===== src/rtl/trace_capture_buffer_pkg.sv =====
// Shared types for the commit-trace capture buffer: FSM states and the stored entry layout.
package trace_pkg;

  localparam int TRACE_XLEN  = 32;
  localparam int TRACE_TS_W  = 16;
  localparam int TRACE_INSTR = 32;

  typedef enum logic [1:0] {
    ST_IDLE  = 2'd0,
    ST_ARMED = 2'd1,
    ST_POST  = 2'd2,
    ST_DONE  = 2'd3
  } trace_state_e;

  // Field order matches the packing used for the RAM word: {pc, instr, result, ts}.
  typedef struct packed {
    logic [TRACE_XLEN-1:0]  pc;
    logic [TRACE_INSTR-1:0] instr;
    logic [TRACE_XLEN-1:0]  result;
    logic [TRACE_TS_W-1:0]  ts;
  } trace_entry_t;

  localparam int TRACE_ENTRY_W = $bits(trace_entry_t);

endpackage


===== src/rtl/trace_capture_buffer_if.sv =====
// Retire tap and readout stream of the trace buffer.
// Handshake: an entry transfers on a clock edge where rd_valid && rd_ready; while rd_valid is
// high and rd_ready low, rd_* are held stable. cap_valid is a one-cycle qualifier with no back-pressure.
interface trace_capture_buffer_if #(
  parameter int XLEN = 32,
  parameter int TS_W = 16
);
  logic            cap_valid;
  logic [XLEN-1:0] cap_pc;
  logic [31:0]     cap_instr;
  logic [XLEN-1:0] cap_result;
  logic            rd_valid;
  logic            rd_ready;
  logic [XLEN-1:0] rd_pc;
  logic [31:0]     rd_instr;
  logic [XLEN-1:0] rd_result;
  logic [TS_W-1:0] rd_ts;

  modport master (
    output cap_valid, cap_pc, cap_instr, cap_result, rd_ready,
    input  rd_valid, rd_pc, rd_instr, rd_result, rd_ts
  );

  modport slave (
    input  cap_valid, cap_pc, cap_instr, cap_result, rd_ready,
    output rd_valid, rd_pc, rd_instr, rd_result, rd_ts
  );
endinterface


===== src/rtl/trace_capture_buffer_ram.sv =====
// Trace storage: register array with one write port and an asynchronous read port.
module trace_ram #(
  parameter int DEPTH = 16,
  parameter int W     = trace_pkg::TRACE_ENTRY_W,
  localparam int AW   = $clog2(DEPTH)
) (
  input  logic          clk,
  input  logic          we,
  input  logic [AW-1:0] waddr,
  input  logic [W-1:0]  wdata,
  input  logic [AW-1:0] raddr,
  output logic [W-1:0]  rdata
);
  logic [W-1:0] mem [DEPTH];

  always_ff @(posedge clk) begin
    if (we) mem[waddr] <= wdata;
  end

  assign rdata = mem[raddr];
endmodule


===== src/rtl/trace_capture_buffer.sv =====
// Commit-trace capture: circular record of retired instructions, frozen a fixed number of
// entries after a PC-match or forced trigger, then streamed out oldest-first.
module trace_capture_buffer
  import trace_pkg::*;
#(
  parameter int XLEN      = 32,
  parameter int DEPTH     = 16,
  parameter int POST_TRIG = 4,
  parameter int TS_W      = 16,
  localparam int AW       = $clog2(DEPTH),
  localparam int CW       = AW + 1
) (
  input  logic                  clk,
  input  logic                  rst,
  trace_capture_buffer_if.slave bus,
  input  logic                  arm,
  input  logic                  trig_en,
  input  logic [XLEN-1:0]       trig_pc,
  input  logic                  force_trig,
  output logic [1:0]            state,
  output logic [CW-1:0]         count,
  output logic                  triggered
);
  localparam int EW = 2 * XLEN + 32 + TS_W;

  trace_state_e  state_q, state_d;
  logic [CW-1:0] count_q, count_d;
  logic [CW-1:0] post_q, post_d;
  logic [AW-1:0] wr_ptr_q, wr_ptr_d;
  logic          trig_q, trig_d;
  logic          force_q, force_d;
  logic [TS_W-1:0] ts_q;

  logic          cap_we, trig_hit, rd_valid, rd_fire;
  logic [AW-1:0] rd_ptr;
  logic [EW-1:0] wdata, rdata;

  // An arm in the same cycle as a retire restarts the window without storing that entry.
  assign cap_we   = bus.cap_valid && !arm && (state_q == ST_ARMED || state_q == ST_POST);
  assign trig_hit = cap_we && (state_q == ST_ARMED) &&
                    ((trig_en && bus.cap_pc == trig_pc) || force_q || force_trig);
  assign rd_valid = (state_q == ST_DONE) && (count_q != '0);
  assign rd_fire  = rd_valid && bus.rd_ready;
  // Oldest entry sits count positions behind the write pointer; a full buffer wraps to wr_ptr.
  assign rd_ptr   = wr_ptr_q - count_q[AW-1:0];
  assign wdata    = {bus.cap_pc, bus.cap_instr, bus.cap_result, ts_q};

  trace_ram #(.DEPTH(DEPTH), .W(EW)) u_ram (
    .clk   (clk),
    .we    (cap_we),
    .waddr (wr_ptr_q),
    .wdata (wdata),
    .raddr (rd_ptr),
    .rdata (rdata)
  );

  always_ff @(posedge clk) begin
    if (!rst) begin
      state_q  <= ST_IDLE;
      count_q  <= '0;
      post_q   <= '0;
      wr_ptr_q <= '0;
      trig_q   <= 1'b0;
      force_q  <= 1'b0;
      ts_q     <= '0;
    end else begin
      state_q  <= state_d;
      count_q  <= count_d;
      post_q   <= post_d;
      wr_ptr_q <= wr_ptr_d;
      trig_q   <= trig_d;
      force_q  <= force_d;
      ts_q     <= ts_q + 1'b1;
    end
  end

  always_comb begin
    state_d  = state_q;
    count_d  = count_q;
    post_d   = post_q;
    wr_ptr_d = wr_ptr_q;
    trig_d   = trig_q;
    force_d  = force_q || force_trig;
    if (arm) begin
      state_d  = ST_ARMED;
      count_d  = '0;
      wr_ptr_d = '0;
      trig_d   = 1'b0;
      force_d  = 1'b0;
    end else begin
      if (cap_we) begin
        wr_ptr_d = wr_ptr_q + 1'b1;
        count_d  = (count_q == CW'(DEPTH)) ? count_q : count_q + 1'b1;
      end
      unique case (state_q)
        ST_IDLE: ;
        ST_ARMED: begin
          if (trig_hit) begin
            trig_d  = 1'b1;
            force_d = 1'b0;
            post_d  = CW'(POST_TRIG);
            state_d = (POST_TRIG == 0) ? ST_DONE : ST_POST;
          end
        end
        ST_POST: begin
          if (cap_we) begin
            post_d = post_q - 1'b1;
            if (post_q == CW'(1)) state_d = ST_DONE;
          end
        end
        ST_DONE: begin
          if (rd_fire) begin
            count_d = count_q - 1'b1;
            if (count_q == CW'(1)) state_d = ST_IDLE;
          end
        end
        default: ;
      endcase
    end
  end

  assign state         = state_q;
  assign count         = count_q;
  assign triggered     = trig_q;
  assign bus.rd_valid  = rd_valid;
  assign bus.rd_pc     = rd_valid ? rdata[EW-1 -: XLEN]             : '0;
  assign bus.rd_instr  = rd_valid ? rdata[XLEN+TS_W +: 32]          : '0;
  assign bus.rd_result = rd_valid ? rdata[TS_W +: XLEN]             : '0;
  assign bus.rd_ts     = rd_valid ? rdata[TS_W-1:0]                 : '0;
endmodule


===== src/flat_wrapper.sv =====
// flat-port wrapper written by rule: the top's interface ports become plain ports
module trace_capture_buffer_flat import trace_pkg::*;
#(
  parameter int XLEN      = 32,
  parameter int DEPTH     = 16,
  parameter int POST_TRIG = 4,
  parameter int TS_W      = 16,
  localparam int AW       = $clog2(DEPTH),
  localparam int CW       = AW + 1
)
  (clk, rst, arm, trig_en, trig_pc, force_trig, state, count, triggered, bus_cap_valid, bus_cap_pc, bus_cap_instr, bus_cap_result, bus_rd_ready, bus_rd_valid, bus_rd_pc, bus_rd_instr, bus_rd_result, bus_rd_ts);
  trace_capture_buffer_if #(.XLEN(XLEN), .TS_W(TS_W)) bus_i ();
  input  logic clk;
  input  logic rst;
  input  logic arm;
  input  logic trig_en;
  input  logic [XLEN-1:0] trig_pc;
  input  logic force_trig;
  output logic [1:0] state;
  output logic [CW-1:0] count;
  output logic triggered;
  input wire logic [$bits(bus_i.cap_valid)-1:0] bus_cap_valid;
  input wire logic [$bits(bus_i.cap_pc)-1:0] bus_cap_pc;
  input wire logic [$bits(bus_i.cap_instr)-1:0] bus_cap_instr;
  input wire logic [$bits(bus_i.cap_result)-1:0] bus_cap_result;
  input wire logic [$bits(bus_i.rd_ready)-1:0] bus_rd_ready;
  output wire logic [$bits(bus_i.rd_valid)-1:0] bus_rd_valid;
  output wire logic [$bits(bus_i.rd_pc)-1:0] bus_rd_pc;
  output wire logic [$bits(bus_i.rd_instr)-1:0] bus_rd_instr;
  output wire logic [$bits(bus_i.rd_result)-1:0] bus_rd_result;
  output wire logic [$bits(bus_i.rd_ts)-1:0] bus_rd_ts;
  assign bus_i.cap_valid = bus_cap_valid;
  assign bus_i.cap_pc = bus_cap_pc;
  assign bus_i.cap_instr = bus_cap_instr;
  assign bus_i.cap_result = bus_cap_result;
  assign bus_i.rd_ready = bus_rd_ready;
  assign bus_rd_valid = bus_i.rd_valid;
  assign bus_rd_pc = bus_i.rd_pc;
  assign bus_rd_instr = bus_i.rd_instr;
  assign bus_rd_result = bus_i.rd_result;
  assign bus_rd_ts = bus_i.rd_ts;
  trace_capture_buffer #(.XLEN(XLEN), .DEPTH(DEPTH), .POST_TRIG(POST_TRIG), .TS_W(TS_W)) u_core (.clk(clk), .rst(rst), .bus(bus_i), .arm(arm), .trig_en(trig_en), .trig_pc(trig_pc), .force_trig(force_trig), .state(state), .count(count), .triggered(triggered));
endmodule

===== config.mk =====
export PLATFORM = ihp-sg13g2
export DESIGN_NAME = trace_capture_buffer_flat
export DESIGN_NICKNAME = d
export VERILOG_FILES = /design/src/rtl/trace_capture_buffer_pkg.sv /design/src/rtl/trace_capture_buffer_if.sv /design/src/rtl/trace_capture_buffer_ram.sv /design/src/rtl/trace_capture_buffer.sv /design/src/flat_wrapper.sv
export SDC_FILE = /design/constraint.sdc
export NUM_CORES = 2
export LEC_CHECK = 0
export BUFFER_PORTS_ARGS = -buffer_cell sg13g2_buf_2
export CAP_MARGIN = 20
export CORE_MARGIN = 20
export CORE_UTILIZATION = 38
export DETAILED_ROUTE_END_ITERATION = 16
export GPL_TIMING_DRIVEN = 1
export PLACE_DENSITY_LB_ADDON = 0.25
export SLEW_MARGIN = 15
export SYNTH_ARGS = -nofsm -noshare
export SYNTH_HDL_FRONTEND = slang
export SYNTH_SLANG_ARGS = --single-unit

===== constraint.sdc =====
create_clock -name clk -period 2 [get_ports clk]
set_input_delay 0.1 -clock clk [delete_from_list [all_inputs] [get_ports clk]]
set_output_delay 0.1 -clock clk [all_outputs]
set_load 0.02 [all_outputs]

== After elaboration in Yosys (flattened, before gate mapping) ==
Memory sizes are Yosys's and may differ from the RTL's.
Cells that the tools add are included.

* Memories kept: 1
* Memory bits (writable): 1792
* Register bits after elaboration: 34

* Eq/ne operators: 17
* Bitwise logic cells: 2
* Add/subtract/negate cells: 6
* Muxes and demuxes: 22
* Reductions and logical operators: 21

{| class="wikitable"
|+ Memory list
! memory !! words !! bits a word !! rd ports !! clocked after memory_dff !! wr ports !! RTL line !! text
|-
| u_core.u_ram.mem || 16 || 112 || 1 || 0 || 1 || trace_capture_buffer_ram.sv:14 || <nowiki>logic [W-1:0] mem [DEPTH];</nowiki>
|}

{| class="wikitable"
|+ Operators with widths
! cell !! number
|-
| $mux 32 || 3
|-
| $eq 32x32->1 || 1
|-
| $mux 5 || 6
|-
| $add 16x1->16 const B || 1
|-
| $mux 16 || 1
|-
| $reduce_and 6->1 || 2
|-
| $eq 5x1->1 const B || 2
|-
| $mux 2 || 5
|-
| $pmux 5 s2 || 1
|-
| $sub 5x1->5 const B || 2
|-
| $ne 3x2->1 const B || 3
|-
| $logic_and 1x1->1 || 7
|-
| $ne 2x1->1 const B || 3
|-
| $ne 3x3->1 const B || 2
|-
| $pmux 2 s3 || 1
|-
| $add 5x1->5 const B || 1
|-
| $eq 5x5->1 const B || 1
|-
| $mux 1 || 5
|-
| $reduce_bool 5->1 || 1
|-
| $add 4x1->4 const B || 1
|-
| $eq 2x2->1 const B || 2
|-
| $logic_or 1x1->1 || 4
|-
| $ne 2x2->1 const B || 2
|-
| $reduce_and 4->1 || 1
|-
| other kinds (9) || 10
|}

== Logic depth before layout (Yosys ltp) ==
* Depth after elaboration: 8
* Gate-level depth with buffers: 12
* Gate-level depth less buffers: 6

== By module ==
A second synthesis with hierarchy kept.

* Cells, all modules: 5373
* Area, all modules: 154803.3 µm²

{| class="wikitable"
|+ By module, submodules not included
! module !! cells an instance !! sequential area each (µm²) !! instances !! area each (µm²)
|-
| trace_ram || 4991 || 87787.9 || 1 || 149695.9
|-
| trace_capture_buffer || 382 || 1665.6 || 1 || 5107.5
|}

== Least setup slack after synthesis ==
OpenSTA, ideal clock, no wires.

* Kind: register -> output
* From: register u_core.count_q[0] (netlist: u_core.count[0])
* To: output bus_rd_pc[12]
* Setup slack: 0.457 ns
* Arrival time: 1.443 ns
* Data required time: 1.900 ns
* Cell stages (with the launch flop): 9
* Cell sequence: dfrbpq_1 > buf_4 > xnor2_1 > buf_4 > buf_4 > buf_2 > mux4_1 > a22oi_1 > nand2_1

* Cells in the longest elaborated chain, start to end: 3
* Elaborated cells on any way between the ends: 5
* Classes of those cells: add/sub (1); mux (1); reduce/logical (2); memory (1)

{| class="wikitable"
|+ RTL lines
! element !! RTL line !! text
|-
| start, declared || trace_capture_buffer.sv:27 || <nowiki>logic [CW-1:0] count_q, count_d;</nowiki>
|-
| start signal, assigned || trace_capture_buffer.sv:68 || <nowiki>count_q <= count_d;</nowiki>
|-
| $sub 4x4->4 / $reduce_bool 5->1 (equally long branches) || trace_capture_buffer.sv:45, trace_capture_buffer.sv:42 ||
|-
| $mem_v2 16x112 / $logic_and 1x1->1 (equally long branches) || -- ||
|-
| $mux 32 (*) || trace_capture_buffer.sv:126 || <nowiki>assign bus.rd_pc = rd_valid ? rdata[EW-1 -: XLEN] : '0;</nowiki>
|-
| end, declared || flat_wrapper.sv:28 || <nowiki>output wire logic [$bits(bus_i.rd_pc)-1:0] bus_rd_pc;</nowiki>
|}

Mark *: on every way between the ends. The rest lies on a longest branch, timed or not.

== Worst setup path after layout ==
* From: register u_core.wr_ptr_q[1]
* To: output bus_rd_result[28]

* Cells in the longest elaborated chain, start to end: 3

{| class="wikitable"
|+ RTL lines
! element !! RTL line !! text
|-
| start, declared || trace_capture_buffer.sv:29 || <nowiki>logic [AW-1:0] wr_ptr_q, wr_ptr_d;</nowiki>
|-
| start signal, assigned || trace_capture_buffer.sv:70 || <nowiki>wr_ptr_q <= wr_ptr_d;</nowiki>
|-
| $sub 4x4->4 || trace_capture_buffer.sv:45 || <nowiki>assign rd_ptr = wr_ptr_q - count_q[AW-1:0];</nowiki>
|-
| $mem_v2 16x112 || -- ||
|-
| $mux 32 || trace_capture_buffer.sv:128 || <nowiki>assign bus.rd_result = rd_valid ? rdata[TS_W +: XLEN] : '0;</nowiki>
|-
| end, declared || flat_wrapper.sv:30 || <nowiki>output wire logic [$bits(bus_i.rd_result)-1:0] bus_rd_result;</nowiki>
|}

No other way between the ends.

==> impl_metrics.toml <==
[clock_tree]
tritoncts = "done"
root_buffer = "buf_16"
cts_inserted_buffers = 310
cts.clk_slew.worst_paths_ns = 0.03
cts.sinks = 1826
h_tree_lvl_count = 6
worst_skew_pair.late_latency_ns = 0.48
max-clock-path-buffers = 4

[sta]
rsz0062_at_grt = "true"
final.period_utilization = 1.09
fanout_violations = 1
final-hold-violation-count = 0
fmax_mhz = 459
fin_clk_skew_ns = 0.0346
max_slew_violation_count = 0
postLayoutSetupSlackWorst_ns = -0.177
hold-worst-slack_ns = 0.205
setup_violations = 209
slew-limit-headroom = 0.834
tightest_slew_ns = 0.417
fin_crit_ns = 2.18

[detailed_routing]
detail_route.wl_per_cell_microns = 38.0
finalWirelength_mm = 315
remaining_antenna_violation_count = 0
drt_iter0_drc = 1864
routed_via_density = 5.87
drc = 0
drt_pass1_iterations = 5
route.vias.total = 48585

[worst_hold_path]
min-delay-start = "trig_pc[15]"
hold_class = "primary input to flip-flop"
hold_depth = 8

[critical_path]
path_common_cell = "buf_16"
required_ns = 1.90
kind_of_end_point_of_the_critical_path = "output pin"
r2r-start = "u_core.state[1]"
critical_path.startpoint = "u_core.wr_ptr_q[1]"
cell_with_the_largest_stage_delay_on_the_worst_path = "dfrbpq_2"
cp_data_arrival_time_ns = 2.08
critical_path.startpoint_type = "flip-flop"
cpPeakStageDelay_ns = 0.20
worstPathMaxFanout = 8
r2r.worst_path.cells = 10
crit_path_cell_trace = "nor2b_2, or3_1, a21oi_2, nor4_2, buf_4, buf_16, buf_16, buf_16, a22oi_1, nand2_2, buf_8"
crit_type = "flip-flop to output pin"

[finish]
final_cell_count_no_fill = 8278
n_fill_cell = 20830
register_area_sq_um = 89500
insertedDiodeCount = 0
area_delta_synth_final_pct = 28.7
post_route_cells_drive_above_1_share = 0.161
utilization = 0.492
design.final.nets = 8386
multi_input_area_sq_um = 56000

[grt]
remaining_overflow_grt = 0
initial_antenna_violation_count = 4
first_pass_grt_wire_length_mm = 454
vias_in_the_first_global_route = 54530
grtUsageTotal = 0.0864
grt_start_max_net_pins = 17

[floorplan]
tapcell.inserted = 0
die_w_microns = 675
die_h_microns = 675
std_cell_rows = 167
core_footprint_sq_um = 401000
pin_count = 256
floorplan.initialDensity = 0.383
dieArea_sq_um = 456000

[status]
violated_checks = "fanout limit, setup timing"
run_status = "finished with violations"

[placement]
portBuffers = 255
detailedPlace.worstSlack_ns = -0.284
dp_hpwl_mm = 232
global_placer_s_final_weighted_congestion = 0.476
place.detailed.instances = 7684

[synthesis]
postSynth.topFlopCell = "dfrbpq_1"
synthesized_instance_count = 5296
post_synth_instance_area_sq_um = 153000
synth.lib_cells_used.distinct = 39
ys_seq_elements = 1826
ys.warnings.count = 1
yosysSeqAreaShare = 0.584
syn-mean-instance-area_sq_um = 28.9

[pwr]
power-per-cell-area_nw_per_um2 = 456
irDropWorstVdd_mv = 11.4
cellLeakagePower_nw = 14400

[flow_run]
max_cap_violation_count = 0
[where the power goes]
group          switching, mW  total (mW)  internal, mW
Clock                   12.0        36.5          24.6
Sequential             0.217        50.5          50.3
Combinational           1.31        2.88          1.56
[Yosys cell counts (10+ instances only)]
master | n | area share
a21oi_1 | 12 | 0.00071
nor2_1 | 33 | 0.0016
a22oi_1 | 225 | 0.016
nand2b_1 | 23 | 0.0014
buf_2 | 137 | 0.0081
buf_8 | 136 | 0.021
and2_1 | 16 | 0.00095
buf_1 | 215 | 0.010
xnor2_1 | 38 | 0.0036
nand2_1 | 138 | 0.0065
nand4_1 | 13 | 0.00092
o21ai_1 | 18 | 0.0011
dfrbpq_1 | 1826 | 0.58
buf_4 | 128 | 0.012
mux4_1 | 448 | 0.11
mux2_1 | 1783 | 0.21
nor3_1 | 10 | 0.00059
nand3_1 | 12 | 0.00071
xor2_1 | 20 | 0.0019
[metal layers]
metal	up-vias	track usage	routed length (microns)
Metal1	25649	-	-
Metal2	22656	0.198	165000
Metal3	276	0.151	148000
Metal4	4	0.000537	2080
Metal5	-	0	28
[layout by cell type (no fill, tap or decap), types with 5 or more instances in the layout]
cell / count
a21oi_1: 9
a22oi_1: 225
and2_1: 16
buf_1: 456
buf_16: 474
buf_2: 328
buf_4: 85
buf_8: 320
dfrbpq_1: 1820
dfrbpq_2: 6
dlygate4sd3_1: 117
inv_1: 6
mux2_1: 1783
mux4_1: 448
nand2_1: 44
nand2_2: 96
nand2b_1: 22
nand3_1: 12
nand4_1: 13
nor2_1: 32
nor2b_1: 6
nor2b_2: 6
nor3_1: 7
nor3_2: 6
nor4_2: 5
o21ai_1: 18
tiehi: 1826
xnor2_1: 38
xor2_1: 20
[area by class of cell]
cell class,instances,area share
repair buffers,1441,0.117
tie cells,1826,0.0672
clock buffers,339,0.0778
flip-flops and latches,1826,0.454
inverters,6,0.000166
multi-input cells,2840,0.284
[cell families after synthesis]
kind of cell | after synthesis | synth area share
mux | 2231 | 0.323
simple gates | 290 | 0.0162
buf+inv | 629 | 0.0536
compound gates | 261 | 0.0182
other cells | 1 | 0.0000474
xor+xnor | 58 | 0.00549
flops | 1826 | 0.584
[path summary, 6_finish.rpt]
check	to	slack [ns]
worst min-delay path	u_core.post_q[2]	0.20
worst max register to register	u_core.u_ram.mem[8][40]	0.09
worst min register to register	u_core.u_ram.mem[4][7]	0.29
worst max-delay path	bus_rd_result[28]	-0.18
[per-stage QoR]
step / TNS, ns / instance area, sq um / total power [mW]
4_1_cts: -34.19 / 194000 / 90.1
3_5_place_dp: -11.01 / 171000 / 53.4
3_3_place_gp: -4.12 / 171000 / 53.4
5_1_grt: -41.08 / 197000 / 91.8
2_1_floorplan: 0 / 166000 / 52.8
6_report: -14.10 / 197000 / 89.9
[critical path: cells and delay by family, from the launching register on]
kind | cells | cell delay, ns
simple gates | 4 | 0.67
compound gates | 2 | 0.23
buf+inv | 5 | 0.52
flops | 1 | 0.20
[sequential cells by signal, indices dropped and copies added, names as in the netlist]
signal / count
u_core.u_ram.mem: 1792
u_core.wr_ptr_q: 4
u_core.triggered: 1
u_core.count: 5
u_core.post_q: 5
u_core.state: 2
u_core.ts_q: 16
u_core.force_q: 1
[timing repair]
item | in CTS | in global routing
gates resized for setup | 572 | 229
hold endpoints to repair | 1050 | 21
pin swaps | 183 | 172
hold buffers | 104 | 13
setup buffers | 82 | 69
setup endpoints to repair | 165 | 426
Power figures use the tool's default switching activity.
